$ cat config.mk
export PLATFORM = ihp-sg13g2
export DESIGN_NAME = galois_lfsr_keystream
export DESIGN_NICKNAME = d
export VERILOG_FILES = /design/src/rtl/galois_lfsr_keystream.sv
export SDC_FILE = /design/constraint.sdc
export NUM_CORES = 1
export LEC_CHECK = 0
export ABC_AREA = 1
export BUFFER_PORTS_ARGS = -buffer_cell sg13g2_buf_2
export CAP_MARGIN = 10
export CORE_MARGIN = 25
export CORE_UTILIZATION = 30
export CTS_CLUSTER_DIAMETER = 80
export DETAILED_ROUTE_END_ITERATION = 6
export GPL_TIMING_DRIVEN = 0
export SYNTH_ARGS = -nofsm -noshare
export SYNTH_HDL_FRONTEND = slang
export SYNTH_SLANG_ARGS = --single-unit
$ cat constraint.sdc
create_clock -name clk -period 1.8 [get_ports clk]
set_input_delay 0.36 -clock clk [delete_from_list [all_inputs] [get_ports clk]]
set_output_delay 0.36 -clock clk [all_outputs]
set_load 0.01 [all_outputs]
$ cat src/rtl/galois_lfsr_keystream.sv
`timescale 1ns/1ps
`default_nettype none
// ============================================================================
//  Module      : galois_lfsr_keystream
//  Description : Parametrised LFSR keystream generator. Runs either a Galois
//                or a Fibonacci LFSR and packs OUT_W successive output bits
//                (first bit in the MSB) into words. The words are delivered
//                on a valid/ready handshake. An all-zero state is never
//                entered: the register is forced to all ones and a sticky
//                lockup flag is raised instead.
//  Revision    : 1.0 - initial release
// ----------------------------------------------------------------------------
//  Ports
//    clk        in   1      clock, all logic on rising edge
//    rst_n      in   1      synchronous active-low reset
//    en         in   1      run enable, words are generated while high
//    ld         in   1      load seed (priority over the FSM)
//    mode       in   1      0 = Galois, 1 = Fibonacci (sampled every shift)
//    taps       in   N      feedback polynomial mask
//    seed       in   N      value loaded on ld
//    out_data   out  OUT_W  keystream word, first-generated bit in MSB
//    out_valid  out  1      out_data valid
//    out_ready  in   1      consumer accepts when out_valid && out_ready
//    state_o    out  N      current LFSR state
//    busy       out  1      high while a word is being filled
//    lockup     out  1      sticky: zero state detected or zero seed loaded
// ============================================================================
module galois_lfsr_keystream #(
    parameter int N     = 32,
    parameter int OUT_W = 8
) (
    input  logic             clk,
    input  logic             rst_n,
    input  logic             en,
    input  logic             ld,
    input  logic             mode,
    input  logic [N-1:0]     taps,
    input  logic [N-1:0]     seed,
    output logic [OUT_W-1:0] out_data,
    output logic             out_valid,
    input  logic             out_ready,
    output logic [N-1:0]     state_o,
    output logic             busy,
    output logic             lockup
);

    localparam int CW = (OUT_W > 1) ? $clog2(OUT_W) : 1;

    typedef enum logic [1:0] {
        S_IDLE  = 2'd0,
        S_FILL  = 2'd1,
        S_VALID = 2'd2
    } state_t;

    // Registered state
    state_t           r_state;
    logic [CW-1:0]    r_cnt;
    logic [N-1:0]     r_lfsr;
    logic [OUT_W-1:0] r_shreg;
    logic [OUT_W-1:0] r_out_data;
    logic             r_out_valid;
    logic             r_lockup;

    // Next-state values
    state_t           w_state_nxt;
    logic [CW-1:0]    w_cnt_nxt;
    logic [N-1:0]     w_lfsr_nxt;
    logic [OUT_W-1:0] w_shreg_nxt;
    logic [OUT_W-1:0] w_out_data_nxt;
    logic             w_out_valid_nxt;
    logic             w_lockup_nxt;

    // Shift datapath
    logic             w_b;
    logic [N-1:0]     w_galois;
    logic [N-1:0]     w_fib;
    logic [N-1:0]     w_shift_raw;
    logic             w_shift_zero;
    logic [N-1:0]     w_shift_val;
    logic [OUT_W-1:0] w_word;
    logic             w_last_bit;

    assign w_b          = r_lfsr[N-1];
    assign w_galois     = {r_lfsr[N-2:0], 1'b0} ^ (taps & {N{w_b}});
    assign w_fib        = {r_lfsr[N-2:0], ^(r_lfsr & taps)};
    assign w_shift_raw  = mode ? w_fib : w_galois;
    // A zero state would lock the LFSR forever; substitute all ones.
    assign w_shift_zero = (w_shift_raw == '0);
    assign w_shift_val  = w_shift_zero ? {N{1'b1}} : w_shift_raw;
    assign w_last_bit   = (r_cnt == CW'(OUT_W - 1));

    // Current word with this cycle's bit dropped into position OUT_W-1-cnt,
    // so the completed word can be registered in the same cycle as its last bit.
    always_comb begin
        w_word = r_shreg;
        for (int i = 0; i < OUT_W; i++) begin
            if (CW'(OUT_W - 1 - i) == r_cnt) begin
                w_word[i] = w_b;
            end
        end
    end

    always_comb begin
        w_state_nxt     = r_state;
        w_cnt_nxt       = r_cnt;
        w_lfsr_nxt      = r_lfsr;
        w_shreg_nxt     = r_shreg;
        w_out_data_nxt  = r_out_data;
        w_out_valid_nxt = r_out_valid;
        w_lockup_nxt    = r_lockup;

        if (ld) begin
            // Load discards any partial or pending word.
            w_state_nxt     = S_IDLE;
            w_cnt_nxt       = '0;
            w_out_valid_nxt = 1'b0;
            w_lockup_nxt    = (seed == '0);
            w_lfsr_nxt      = (seed == '0) ? {N{1'b1}} : seed;
        end else begin
            case (r_state)
                S_IDLE: begin
                    if (en) begin
                        w_state_nxt = S_FILL;
                        w_cnt_nxt   = '0;
                    end
                end
                S_FILL: begin
                    // en is not consulted here: a started word always completes.
                    w_lfsr_nxt  = w_shift_val;
                    w_shreg_nxt = w_word;
                    if (w_shift_zero) begin
                        w_lockup_nxt = 1'b1;
                    end
                    if (w_last_bit) begin
                        w_out_data_nxt  = w_word;
                        w_out_valid_nxt = 1'b1;
                        w_state_nxt     = S_VALID;
                        w_cnt_nxt       = '0;
                    end else begin
                        w_cnt_nxt = r_cnt + CW'(1);
                    end
                end
                S_VALID: begin
                    if (out_ready) begin
                        w_out_valid_nxt = 1'b0;
                        w_cnt_nxt       = '0;
                        w_state_nxt     = en ? S_FILL : S_IDLE;
                    end
                end
                default: begin
                    w_state_nxt     = S_IDLE;
                    w_cnt_nxt       = '0;
                    w_out_valid_nxt = 1'b0;
                end
            endcase
        end
    end

    always_ff @(posedge clk) begin
        if (!rst_n) begin
            r_state     <= S_IDLE;
            r_cnt       <= '0;
            r_lfsr      <= {N{1'b1}};
            r_shreg     <= '0;
            r_out_data  <= '0;
            r_out_valid <= 1'b0;
            r_lockup    <= 1'b0;
        end else begin
            r_state     <= w_state_nxt;
            r_cnt       <= w_cnt_nxt;
            r_lfsr      <= w_lfsr_nxt;
            r_shreg     <= w_shreg_nxt;
            r_out_data  <= w_out_data_nxt;
            r_out_valid <= w_out_valid_nxt;
            r_lockup    <= w_lockup_nxt;
        end
    end

    assign out_data  = r_out_data;
    assign out_valid = r_out_valid;
    assign state_o   = r_lfsr;
    assign busy      = (r_state == S_FILL);
    assign lockup    = r_lockup;

endmodule
`default_nettype wire

## Word level (Yosys, flattened, before mapping)

Cells that the tools add are included.
W data, S select, Z words.

- Flip-flop bits (word level): 55
- Bits of input ports: 70
- Output and inout port bits: 43
- Logic and storage cells: 69

- Add/subtract/negate cells: 1
- Equality and inequality tests: 13
- Multiplexer cells: 28
- Bitwise gates (word level): 6
- Reduce and logical (&&, ||, !) cells: 14

Operators by type and width:

| kind | number |
|---|---|
| $mux W32 | 5 |
| $and A32 B32 Y32 | 2 |
| $logic_not A32 Y1 | 2 |
| $reduce_xor A32 Y1 | 1 |
| $xor A32 B32 Y32 | 1 |
| $mux W1 | 14 |
| $eq A3 B3 Y1 const A | 4 |
| $mux W3 | 3 |
| $pmux W3 S3 | 1 |
| $reduce_and A3 Y1 | 3 |
| $eq A2 B3 Y1 const A | 2 |
| $mux W2 | 3 |
| $pmux W2 S3 | 1 |
| $reduce_and A2 Y1 | 3 |
| $ne A2 B2 Y1 const B | 2 |
| $reduce_bool A2 Y1 | 2 |
| $add A3 B1 Y3 const B | 1 |
| $eq A1 B3 Y1 const A | 1 |
| $eq A3 B3 Y1 const B | 1 |
| $logic_not A3 Y1 | 1 |
| $not A1 Y1 | 3 |
| $pmux W1 S3 | 1 |
| $eq A2 B1 Y1 const B | 1 |
| $eq A2 B2 Y1 const B | 1 |
| 3 further kinds | 3 |

## Longest topological paths before layout

Gate-level depths: netlist (run 1).

- Depth in word-level cells: 7
- Mapped depth: 16
- Gate-level depth less buffers: 14

## Worst setup path before layout (run 1)

No wires, ideal clock.

- Kind: input -> register
- Start: input mode
- End: register r_lfsr[11] (netlist: state_o[11])
- Setup time: 0.118 ns
- Data arrival time: 1.506 ns
- Required time: 1.682 ns
- Slack: 0.176 ns
- Cell stages on the path: 14
- Buffers on the path: 3
- Cells stage by stage: nor2_2 -> buf_4 -> nand2_1 -> xor2_1 -> nand4_1 -> nor2_1 -> nand4_1 -> nor2_1 -> nand3_1 -> buf_8 -> buf_8 -> nand3_1 -> nand2b_2 -> nand2_1

- Word-level cells in the longest chain between the ends: 5

Ends and longest elaborated chain:

| what | line | text |
|---|---|---|
| start: declaration | 36 | `input logic mode,` |
| $mux W32 (*) | 86 | `assign w_shift_raw = mode ? w_fib : w_galois;` |
| $logic_not A32 Y1 | 88 | `assign w_shift_zero = (w_shift_raw == '0);` |
| $mux W32 (*) | 89 | `assign w_shift_val = w_shift_zero ? {N{1'b1}} : w_shift_raw;` |
| $mux W32 (*) | 120 | `case (r_state)` |
| $mux W32 (*) | 112 | `if (ld) begin` |
| end signal: assignment | 163 | `r_lfsr <= {N{1'b1}};` |
| end signal: assignment | 171 | `r_lfsr <= w_lfsr_nxt;` |
| end: declaration | 58 | `logic [N-1:0] r_lfsr;` |

Every way passes the cells marked *; elsewhere a longest branch is shown, timed or not. The select of a mux whose other input is x is not followed.
A chain may end at the register's enable or synchronous reset.

## Worst setup path in the final report (run 1)

- Start: input mode
- End: register r_lfsr[9] (netlist: state_o[9])

The elaborated chain is that of the path after synthesis.

==> impl_results.rst, run 1 <==
.. list-table::
   :header-rows: 1

   * - Metric
     - Value
   * - Well tap count
     - 0
   * - Initial standard-cell utilization of the core
     - 0.306
   * - Area delta synth->final
     - 34.1%
   * - Top cells by area, synth
     - sg13g2_dfrbpq_1, sg13g2_nand2_1, sg13g2_a21oi_1, sg13g2_xnor2_1, sg13g2_xor2_1
   * - Number of standard cells after synthesis
     - between 500 and 600
   * - Drt pass-1 iters
     - 4
   * - Critical Path End Type
     - flop
   * - Top post-synthesis cells by count
     - sg13g2_nand2_1, sg13g2_a21oi_1, sg13g2_dfrbpq_1
   * - Post-Place Worst Slack
     - -0.800 ns
   * - Worst hold-check path type
     - reg -> reg
   * - Max-capacitance violation count
     - 0
   * - Biggest area consumer among synthesized cells
     - sg13g2_dfrbpq_1
   * - Relative contribution of combinational cells to total power
     - 0.274
   * - IO Count
     - ~110
   * - Endpoint of the worst register-to-register path
     - state_o[9]
   * - Hold path startpoint
     - out_data[0]
   * - Predominant post-synthesis flop cell
     - sg13g2_dfrbpq_1
   * - Violated checks
     - setup timing
   * - Post-detailed-placement half-perimeter wirelength
     - between 15000 and 20000 um
   * - Fmax achieved
     - around 0.53 GHz
   * - Fraction of layout cells with a size suffix above 1
     - 0.260
   * - Antenna cell count
     - 0
   * - Setup slack of the most critical reg-to-reg path
     - -0.09 ns
   * - Post-synthesis instance area
     - around 0.0074 sq mm
   * - Number of antenna violations at the first check in global routing
     - 0
   * - Net Switching
     - 855 uW
   * - Insertion delay of the later-clocked pin in the worst-skew pair
     - 0.18 ns
   * - Startpoint of the worst register-to-register path
     - state_o[31]
   * - Maximum number of pins on one net before global-route repair
     - 9
   * - Data arrival time of the critical path
     - about 2.0 ns
   * - Switching fraction of total power
     - 0.260
   * - Count leader, synth
     - sg13g2_nand2_1
   * - Critical path class
     - in -> reg
   * - Final setup violating endpoints
     - 33
   * - DIE WIDTH
     - between 200 and 250 um
   * - Power Internal
     - 2.44 mW
   * - Rel. slew slack
     - 0.886
   * - Via count of the first global-routing pass
     - between 4000 and 5000
   * - Iter 0 DRT Violations
     - ~220
   * - Final clock period utilization by the worst path
     - 1.06
   * - Clk pwr share
     - 0.207
   * - DRC viols
     - 0
   * - Overflow left after global routing
     - 0
   * - H-tree Lvls
     - 3
   * - Worst-case hold slack
     - between 0.2 and 0.3 ns
   * - Startpoint kind of the worst setup timing path
     - input pin
   * - TritonCTS clock tree
     - built
   * - Worst-case clock buffer depth
     - 2
   * - Root Buffer
     - sg13g2_buf_8
   * - Yosys top cell area share
     - 0.357
   * - Area of the die
     - ~0.043 sq mm
   * - Total Neg Setup Slack
     - -2.41 ns
   * - Hold Violations, Final
     - 0
   * - Post-layout min period
     - 1.90 ns
   * - Global-route total usage across every layer
     - 0.0658
   * - Post-synthesis sequential area ratio
     - 0.357
   * - Power density relative to cell area
     - 331 mW/mm^2
   * - First-pass GRT wire length
     - roughly 31000 um
   * - Number of clock sinks seen by CTS
     - 54
   * - Setup repair after global routing missed its margin
     - true
   * - Final setup skew
     - around 0.0028 ns
   * - Fin. max-slew vios
     - 0
   * - Post-route ant nets
     - 0
   * - Syn avg cell area
     - ~13 sq um
   * - Buffers added on ports
     - between 100 and 150
   * - Final WS setup
     - -0.101 ns
   * - Pins over their fanout limit
     - 0
   * - Cell count of the worst hold path
     - 2
   * - Number of rows created at floorplan
     - 41
   * - End point of the most critical hold path
     - out_data[0]
   * - Static leakage
     - around 940 nW
   * - Area post-placement
     - 0.00898 sq mm
   * - Worst vdd ir
     - 5.24 mV
   * - Routed wire length per instance
     - roughly 27 um
   * - Crit path required time
     - roughly 1.9 ns
   * - Worst-path clk slew
     - 0.03 ns
   * - Via-per-instance ratio
     - between 5 and 6
   * - Routed WL
     - approximately 21000 um
   * - Largest fanout on the critical path
     - 8
   * - Total number of yosys warnings
     - 1
   * - Height of the chip
     - about 210 um
   * - Cts bufs inserted
     - 9
   * - NumNets Final
     - ~860
   * - Depth of the worst register-to-register path
     - 18
   * - RePlAce Congestion
     - ~0.53
   * - Status
     - complete, but fails checks
   * - Core region area
     - roughly 0.024 sq mm
   * - Count of cell types in the netlist
     - 24
   * - Slew of the pin with the lowest slew margin
     - about 0.29 ns
   * - # fillers
     - around 1600
   * - Final standard cell area without fillers
     - 0.00994 sq mm
   * - Count of hold-fix buffers inserted at cts
     - 0
   * - Total vias in the final route
     - ~4300
   * - Share of total power in sequential cells
     - 0.519
   * - Post-synthesis register bit count
     - between 50 and 60
## sequential cells by signal, summed over array words and instances (netlist names)
signal / count
lockup: 1
r_state: 2
state_o: 32
r_cnt: 3
out_valid: 1
r_shreg: 7
out_data: 8
## stage by stage
step	cells	power, mW	util
after floorplan	604	2.24	-
after global placement	715	2.50	0.363
after detailed placement	739	2.52	0.370
after CTS	781	3.27	0.402
after global routing	789	3.45	0.410
final	789	3.29	0.410
## worst max path at each step
stage | slack, ns | depth (start not counted) | end | from
2_1_floorplan | 0.18 | 14 | state_o[11] | mode
3_3_place_gp | -0.25 | 15 | state_o[9] | mode
3_5_place_dp | -0.80 | 17 | state_o[9] | mode
4_1_cts | -0.11 | 17 | state_o[10] | state_o[31]
5_1_grt | -0.24 | 17 | state_o[31] | state_o[31]
6_report | -0.10 | 18 | state_o[9] | mode
## cells in the final DEF, fill, tap and decap left out, types with 33 or more instances in the layout
master           instances
sg13g2_nand2_1         112
sg13g2_dfrbpq_1         53
sg13g2_a21oi_1          72
sg13g2_o21ai_1          40
sg13g2_buf_2           115
sg13g2_nand2_2          33
sg13g2_tiehi            54
sg13g2_inv_1            33
sg13g2_nand3_1          33
sg13g2_buf_1            69
sg13g2_xnor2_1          42
## repair_timing
item	CTS	global route
setup endpoints to repair	33	33
setup buffers	31	11
pin swaps	10	20
gates resized for setup	44	24
## cells by family after synthesis
logic type / synth area share
buf+inv: 0.0703
compound gates: 0.138
other cells: 0.000979
xor+xnor: 0.139
flops: 0.357
simple gates: 0.294
## final cells by class
type / instances / area (sq um) / area share
inverters: 32 / 187 / 0.0188
flip-flops and latches: 54 / 2650 / 0.266
tie cells: 54 / 392 / 0.0394
plain buffers: 27 / 341 / 0.0343
multi-input cells: 436 / 4350 / 0.438
clock buffers: 9 / 212 / 0.0214
clock inverters: 2 / 10.9 / 0.00110
repair buffers: 175 / 1790 / 0.180
## worst max-delay path, cell delays in order
cell            delay [ns]
sg13g2_buf_8          0.06
sg13g2_nor2_2         0.12
sg13g2_buf_1          0.10
sg13g2_buf_2          0.08
sg13g2_buf_8          0.08
sg13g2_buf_16         0.08
sg13g2_nand2_2        0.04
sg13g2_xnor2_1        0.14
sg13g2_nor3_2         0.12
sg13g2_nand4_1        0.14
sg13g2_nor2_2         0.08
sg13g2_nand3_1        0.12
sg13g2_buf_8          0.12
sg13g2_buf_16         0.08
sg13g2_buf_16         0.07
sg13g2_nand3_1        0.05
sg13g2_nand2_2        0.08
sg13g2_nand2_2        0.04
## layer usage
metal	wire, um	vias up	global-route usage
Metal1	-	2272	-
Metal2	11200	1906	0.165
Metal3	9320	110	0.104
Metal4	751	0	0.00114
Metal5	0	-	0
## power groups by stage
stage | Combinational [mW] | Clock [mW] | Sequential, mW
6_report | 0.902 | 0.681 | 1.71
5_1_grt | 0.992 | 0.744 | 1.72
4_1_cts | 0.863 | 0.701 | 1.71
3_5_place_dp | 0.798 | 0 | 1.72
3_3_place_gp | 0.775 | 0 | 1.72
2_1_floorplan | 0.517 | 0 | 1.72
Note: power is estimated with default switching activity, not from simulation.
==> run 2: changes to the inputs <==
- TNS_END_PERCENT: not set -> 1
==> run 2 against run 1 <==
Effect of this change: the run still ends with setup timing unresolved; sequential power barely moved; routed wire length fell by 0.29%; largest cell class unchanged; non-clock buffer count fell by 1; die area did not move; critical path type unchanged; fmax fell by 3.1%; via count fell by 0.65%; register-to-register slack got worse by 0.06 ns; global-route usage barely moved.
==> impl_results.rst, run 2 (synthesized netlist as in run 1, its figures left out) <==
.. list-table::
   :header-rows: 1

   * - Metric
     - Value
   * - Maximum number of pins on one net before global-route repair
     - 9 (unchanged)
   * - Metal3 routed WL
     - 9310 um (-0.14%)
   * - Total vias in the final route
     - 4260 (-0.65%)
   * - Cells traversed along the worst timing path
     - buf_8 > nor2_2 > buf_1 > buf_2 > buf_8 > buf_4 > nand2_1 > xor2_1 > nand4_1 > nor2_2 > nand2_2 > nor2_2 > nand3_1 > buf_8 > buf_16 > buf_16 > nand3_1 > nand2_2 > nand2_2
   * - Data arrival time of the critical path
     - 2.03 ns (+0.07 ns)
   * - Post-detailed-placement half-perimeter wirelength
     - 17600 um (unchanged)
   * - # fillers
     - 1597 (+1.3%)
   * - Worst vdd ir
     - 5.43 mV (+3.6%)
   * - Number of clock sinks seen by CTS
     - 54 (unchanged)
   * - Worst-case clock buffer depth
     - 2 (unchanged)
   * - Static leakage
     - 944 nW (+0.29%)
   * - Delay of the slowest cell on the worst path
     - 0.16 ns (+0.02 ns)
   * - Slowest-stage cell, CP
     - sg13g2_nand4_1
   * - Via count of the first global-routing pass
     - 4378 (-0.30%)
   * - Fraction of layout cells with a size suffix above 1
     - 0.246 (-0.0136)
   * - RePlAce Congestion
     - 0.534 (unchanged)
   * - Metal4 layer wire length in the routed design
     - 632 um (-16%)
   * - Max-capacitance violation count
     - 0 (unchanged)
   * - Iter 0 DRT Violations
     - 254 (+13%)
   * - Rel. slew slack
     - 0.898 (+0.0120)
   * - Buffering stage count on the worst path with inverters included
     - 8 (unchanged)
   * - Most frequent standard cell in the layout excluding fill and tap cells
     - sg13g2_nand2_1
   * - Post-layout min period
     - 1.96 ns (+0.0601 ns)
   * - Worst hold-check path type
     - reg -> reg
   * - Root Buffer
     - sg13g2_buf_8
   * - Startpoint kind of the worst setup timing path
     - input pin
   * - Area taken by multi-input logic gates
     - 0.00432 sq mm (-0.75%)
   * - Number of antenna violations at the first check in global routing
     - 0 (unchanged)
   * - TritonCTS clock tree
     - built
   * - Fin. max-slew vios
     - 0 (unchanged)
   * - Family with the most delay on the worst path
     - simple AND/OR/NAND/NOR gates
   * - First-pass GRT wire length
     - 31000 um (-0.39%)
   * - Final core utilization
     - 0.405 (-0.00516)
   * - Cts bufs inserted
     - 9 (unchanged)
   * - Final clock period utilization by the worst path
     - 1.09 (+0.0334)
   * - Count of hold-fix buffers inserted at cts
     - 0 (unchanged)
   * - Area delta synth->final
     - 32.4%
   * - Crit path required time
     - 1.86 ns (about the same)
   * - Storage cell area
     - 0.00265 sq mm (unchanged)
   * - Final setup skew
     - 0.00278 ns (-0.0000319 ns)
   * - Area of the die
     - 0.0429 sq mm (unchanged)
   * - Setup slack of the most critical reg-to-reg path
     - -0.15 ns (-0.06 ns)
   * - Number of rows created at floorplan
     - 41 (unchanged)
   * - NumNets Final
     - 858 (-0.12%)
   * - DRC viols
     - 0 (unchanged)
   * - Height of the chip
     - 207 um (unchanged)
   * - Initial standard-cell utilization of the core
     - 0.306 (unchanged)
   * - Final WS setup
     - -0.161 ns (-0.0601 ns)
   * - Insertion delay of the later-clocked pin in the worst-skew pair
     - 0.18 ns (about the same)
   * - Final standard cell area without fillers
     - 0.00981 sq mm (-1.3%)
   * - Critical Path End Type
     - flop
   * - Well tap count
     - 0 (unchanged)
   * - Routed length on Metal2
     - 11200 um (+0.58%)
   * - Fmax achieved
     - 0.510 GHz (-3.1%)
   * - Number of flip-flops under the largest register name
     - 32 (unchanged)
   * - Drt pass-1 iters
     - 4 (unchanged)
   * - Antenna cell count
     - 0 (unchanged)
   * - Via-per-instance ratio
     - 5.41 (-0.53%)
   * - Routed WL
     - 21200 um (-0.29%)
   * - Routed wire length per instance
     - 26.9 um (-0.16%)
   * - H-tree Lvls
     - 3 (unchanged)
   * - Overflow left after global routing
     - 0 (unchanged)
   * - Post-route ant nets
     - 0 (unchanged)
   * - Setup repair after global routing missed its margin
     - true
   * - Status
     - complete, but fails checks
   * - Critical path class
     - in -> reg
   * - IO Count
     - 113 (unchanged)
   * - Pins over their fanout limit
     - 0 (unchanged)
   * - Largest fanout on the critical path
     - 8 (unchanged)
   * - Worst-path clk slew
     - 0.03 ns (about the same)
   * - DIE WIDTH
     - 207 um (unchanged)
   * - Final setup violating endpoints
     - 33 (unchanged)
   * - Area post-placement
     - 0.00898 sq mm (unchanged)
   * - Hold Violations, Final
     - 0 (unchanged)
   * - Global-route total usage across every layer
     - 0.0656 (-0.000205)
   * - Core region area
     - 0.0243 sq mm (unchanged)
   * - Highest-count cells in the layout ignoring fill and taps
     - sg13g2_nand2_1, sg13g2_buf_2, sg13g2_a21oi_1
   * - Violated checks
     - setup timing
   * - Slew of the pin with the lowest slew margin
     - 0.255 ns (-0.0302 ns)
   * - Buffers added on ports
     - 111 (unchanged)
   * - Power density relative to cell area
     - 333 mW/mm^2 (+0.64%)
-- run 2: changes by cell type in the layout (fill, tap and decap cells not counted) --
cell / change
sg13g2_nand2_2: -9
sg13g2_buf_16: -2
sg13g2_nand2_1: +9
sg13g2_buf_4: +1
sg13g2_buf_8: -1
sg13g2_buf_1: +1
-- run 2: through the flow --
stage | power [mW] | setup WS (ns) | hold slack (ns) | TNS (ns) | std cells
after floorplan | 2.24 | 0.176 | 0.290 | 0 | 604
after global placement | 2.50 | -0.254 | 0.278 | -6.85 | 715
after detailed placement | 2.52 | -0.800 | 0.282 | -23.01 | 739
after CTS | 3.27 | -0.110 | 0.291 | -2.38 | 779
after global routing | 3.43 | -0.250 | 0.316 | -7.15 | 788
final | 3.27 | -0.161 | 0.289 | -4.10 | 788
-- run 2: worst paths after layout --
kind               startpoint           to  cells past startpoint
setup reg to reg  state_o[31]   state_o[9]                     19
hold reg to reg   out_data[0]  out_data[0]                      2
hold / removal    out_data[0]  out_data[0]                      2
setup / recovery         mode   state_o[9]                     19
-- run 2: what timing repair did --
item | in CTS | in global routing
pin swaps | 10 | 16
gates cloned | 0 | 0
endpoints found under the setup margin | 33 | 33
setup buffers | 29 | 10
gates resized for setup | 37 | 13
-- run 2: power breakdown --
part / internal, mW / switching, mW
registers: 1.66 / 0.0534
logic: 0.400 / 0.484
clock network: 0.372 / 0.306
total: 2.43 / 0.843
-- run 2: worst register-to-register path, delay by kind of cell (launching register included) --
family,cells,stage delay [ns]
simple gates,10,0.81
buf+inv,8,0.67
flops,1,0.22
xor+xnor,1,0.14
-- run 2: layout make-up --
type	instances	share of cell area
Tie cell	54	0.0399
Inverter	32	0.0190
Multi-Input combinational cell	436	0.440
Sequential cell	54	0.270
Buffer	28	0.0372
Timing Repair Buffer	173	0.171
Clock buffer	9	0.0216
Clock inverter	2	0.00111
-- run 2: metal layers --
layer   GRT usage  up-vias  share of wire
Metal1          -     2266              -
Metal2      0.165     1885           0.53
Metal3      0.103      107           0.44
Metal4    0.00114        2          0.030
Metal5          0        -        0.00024
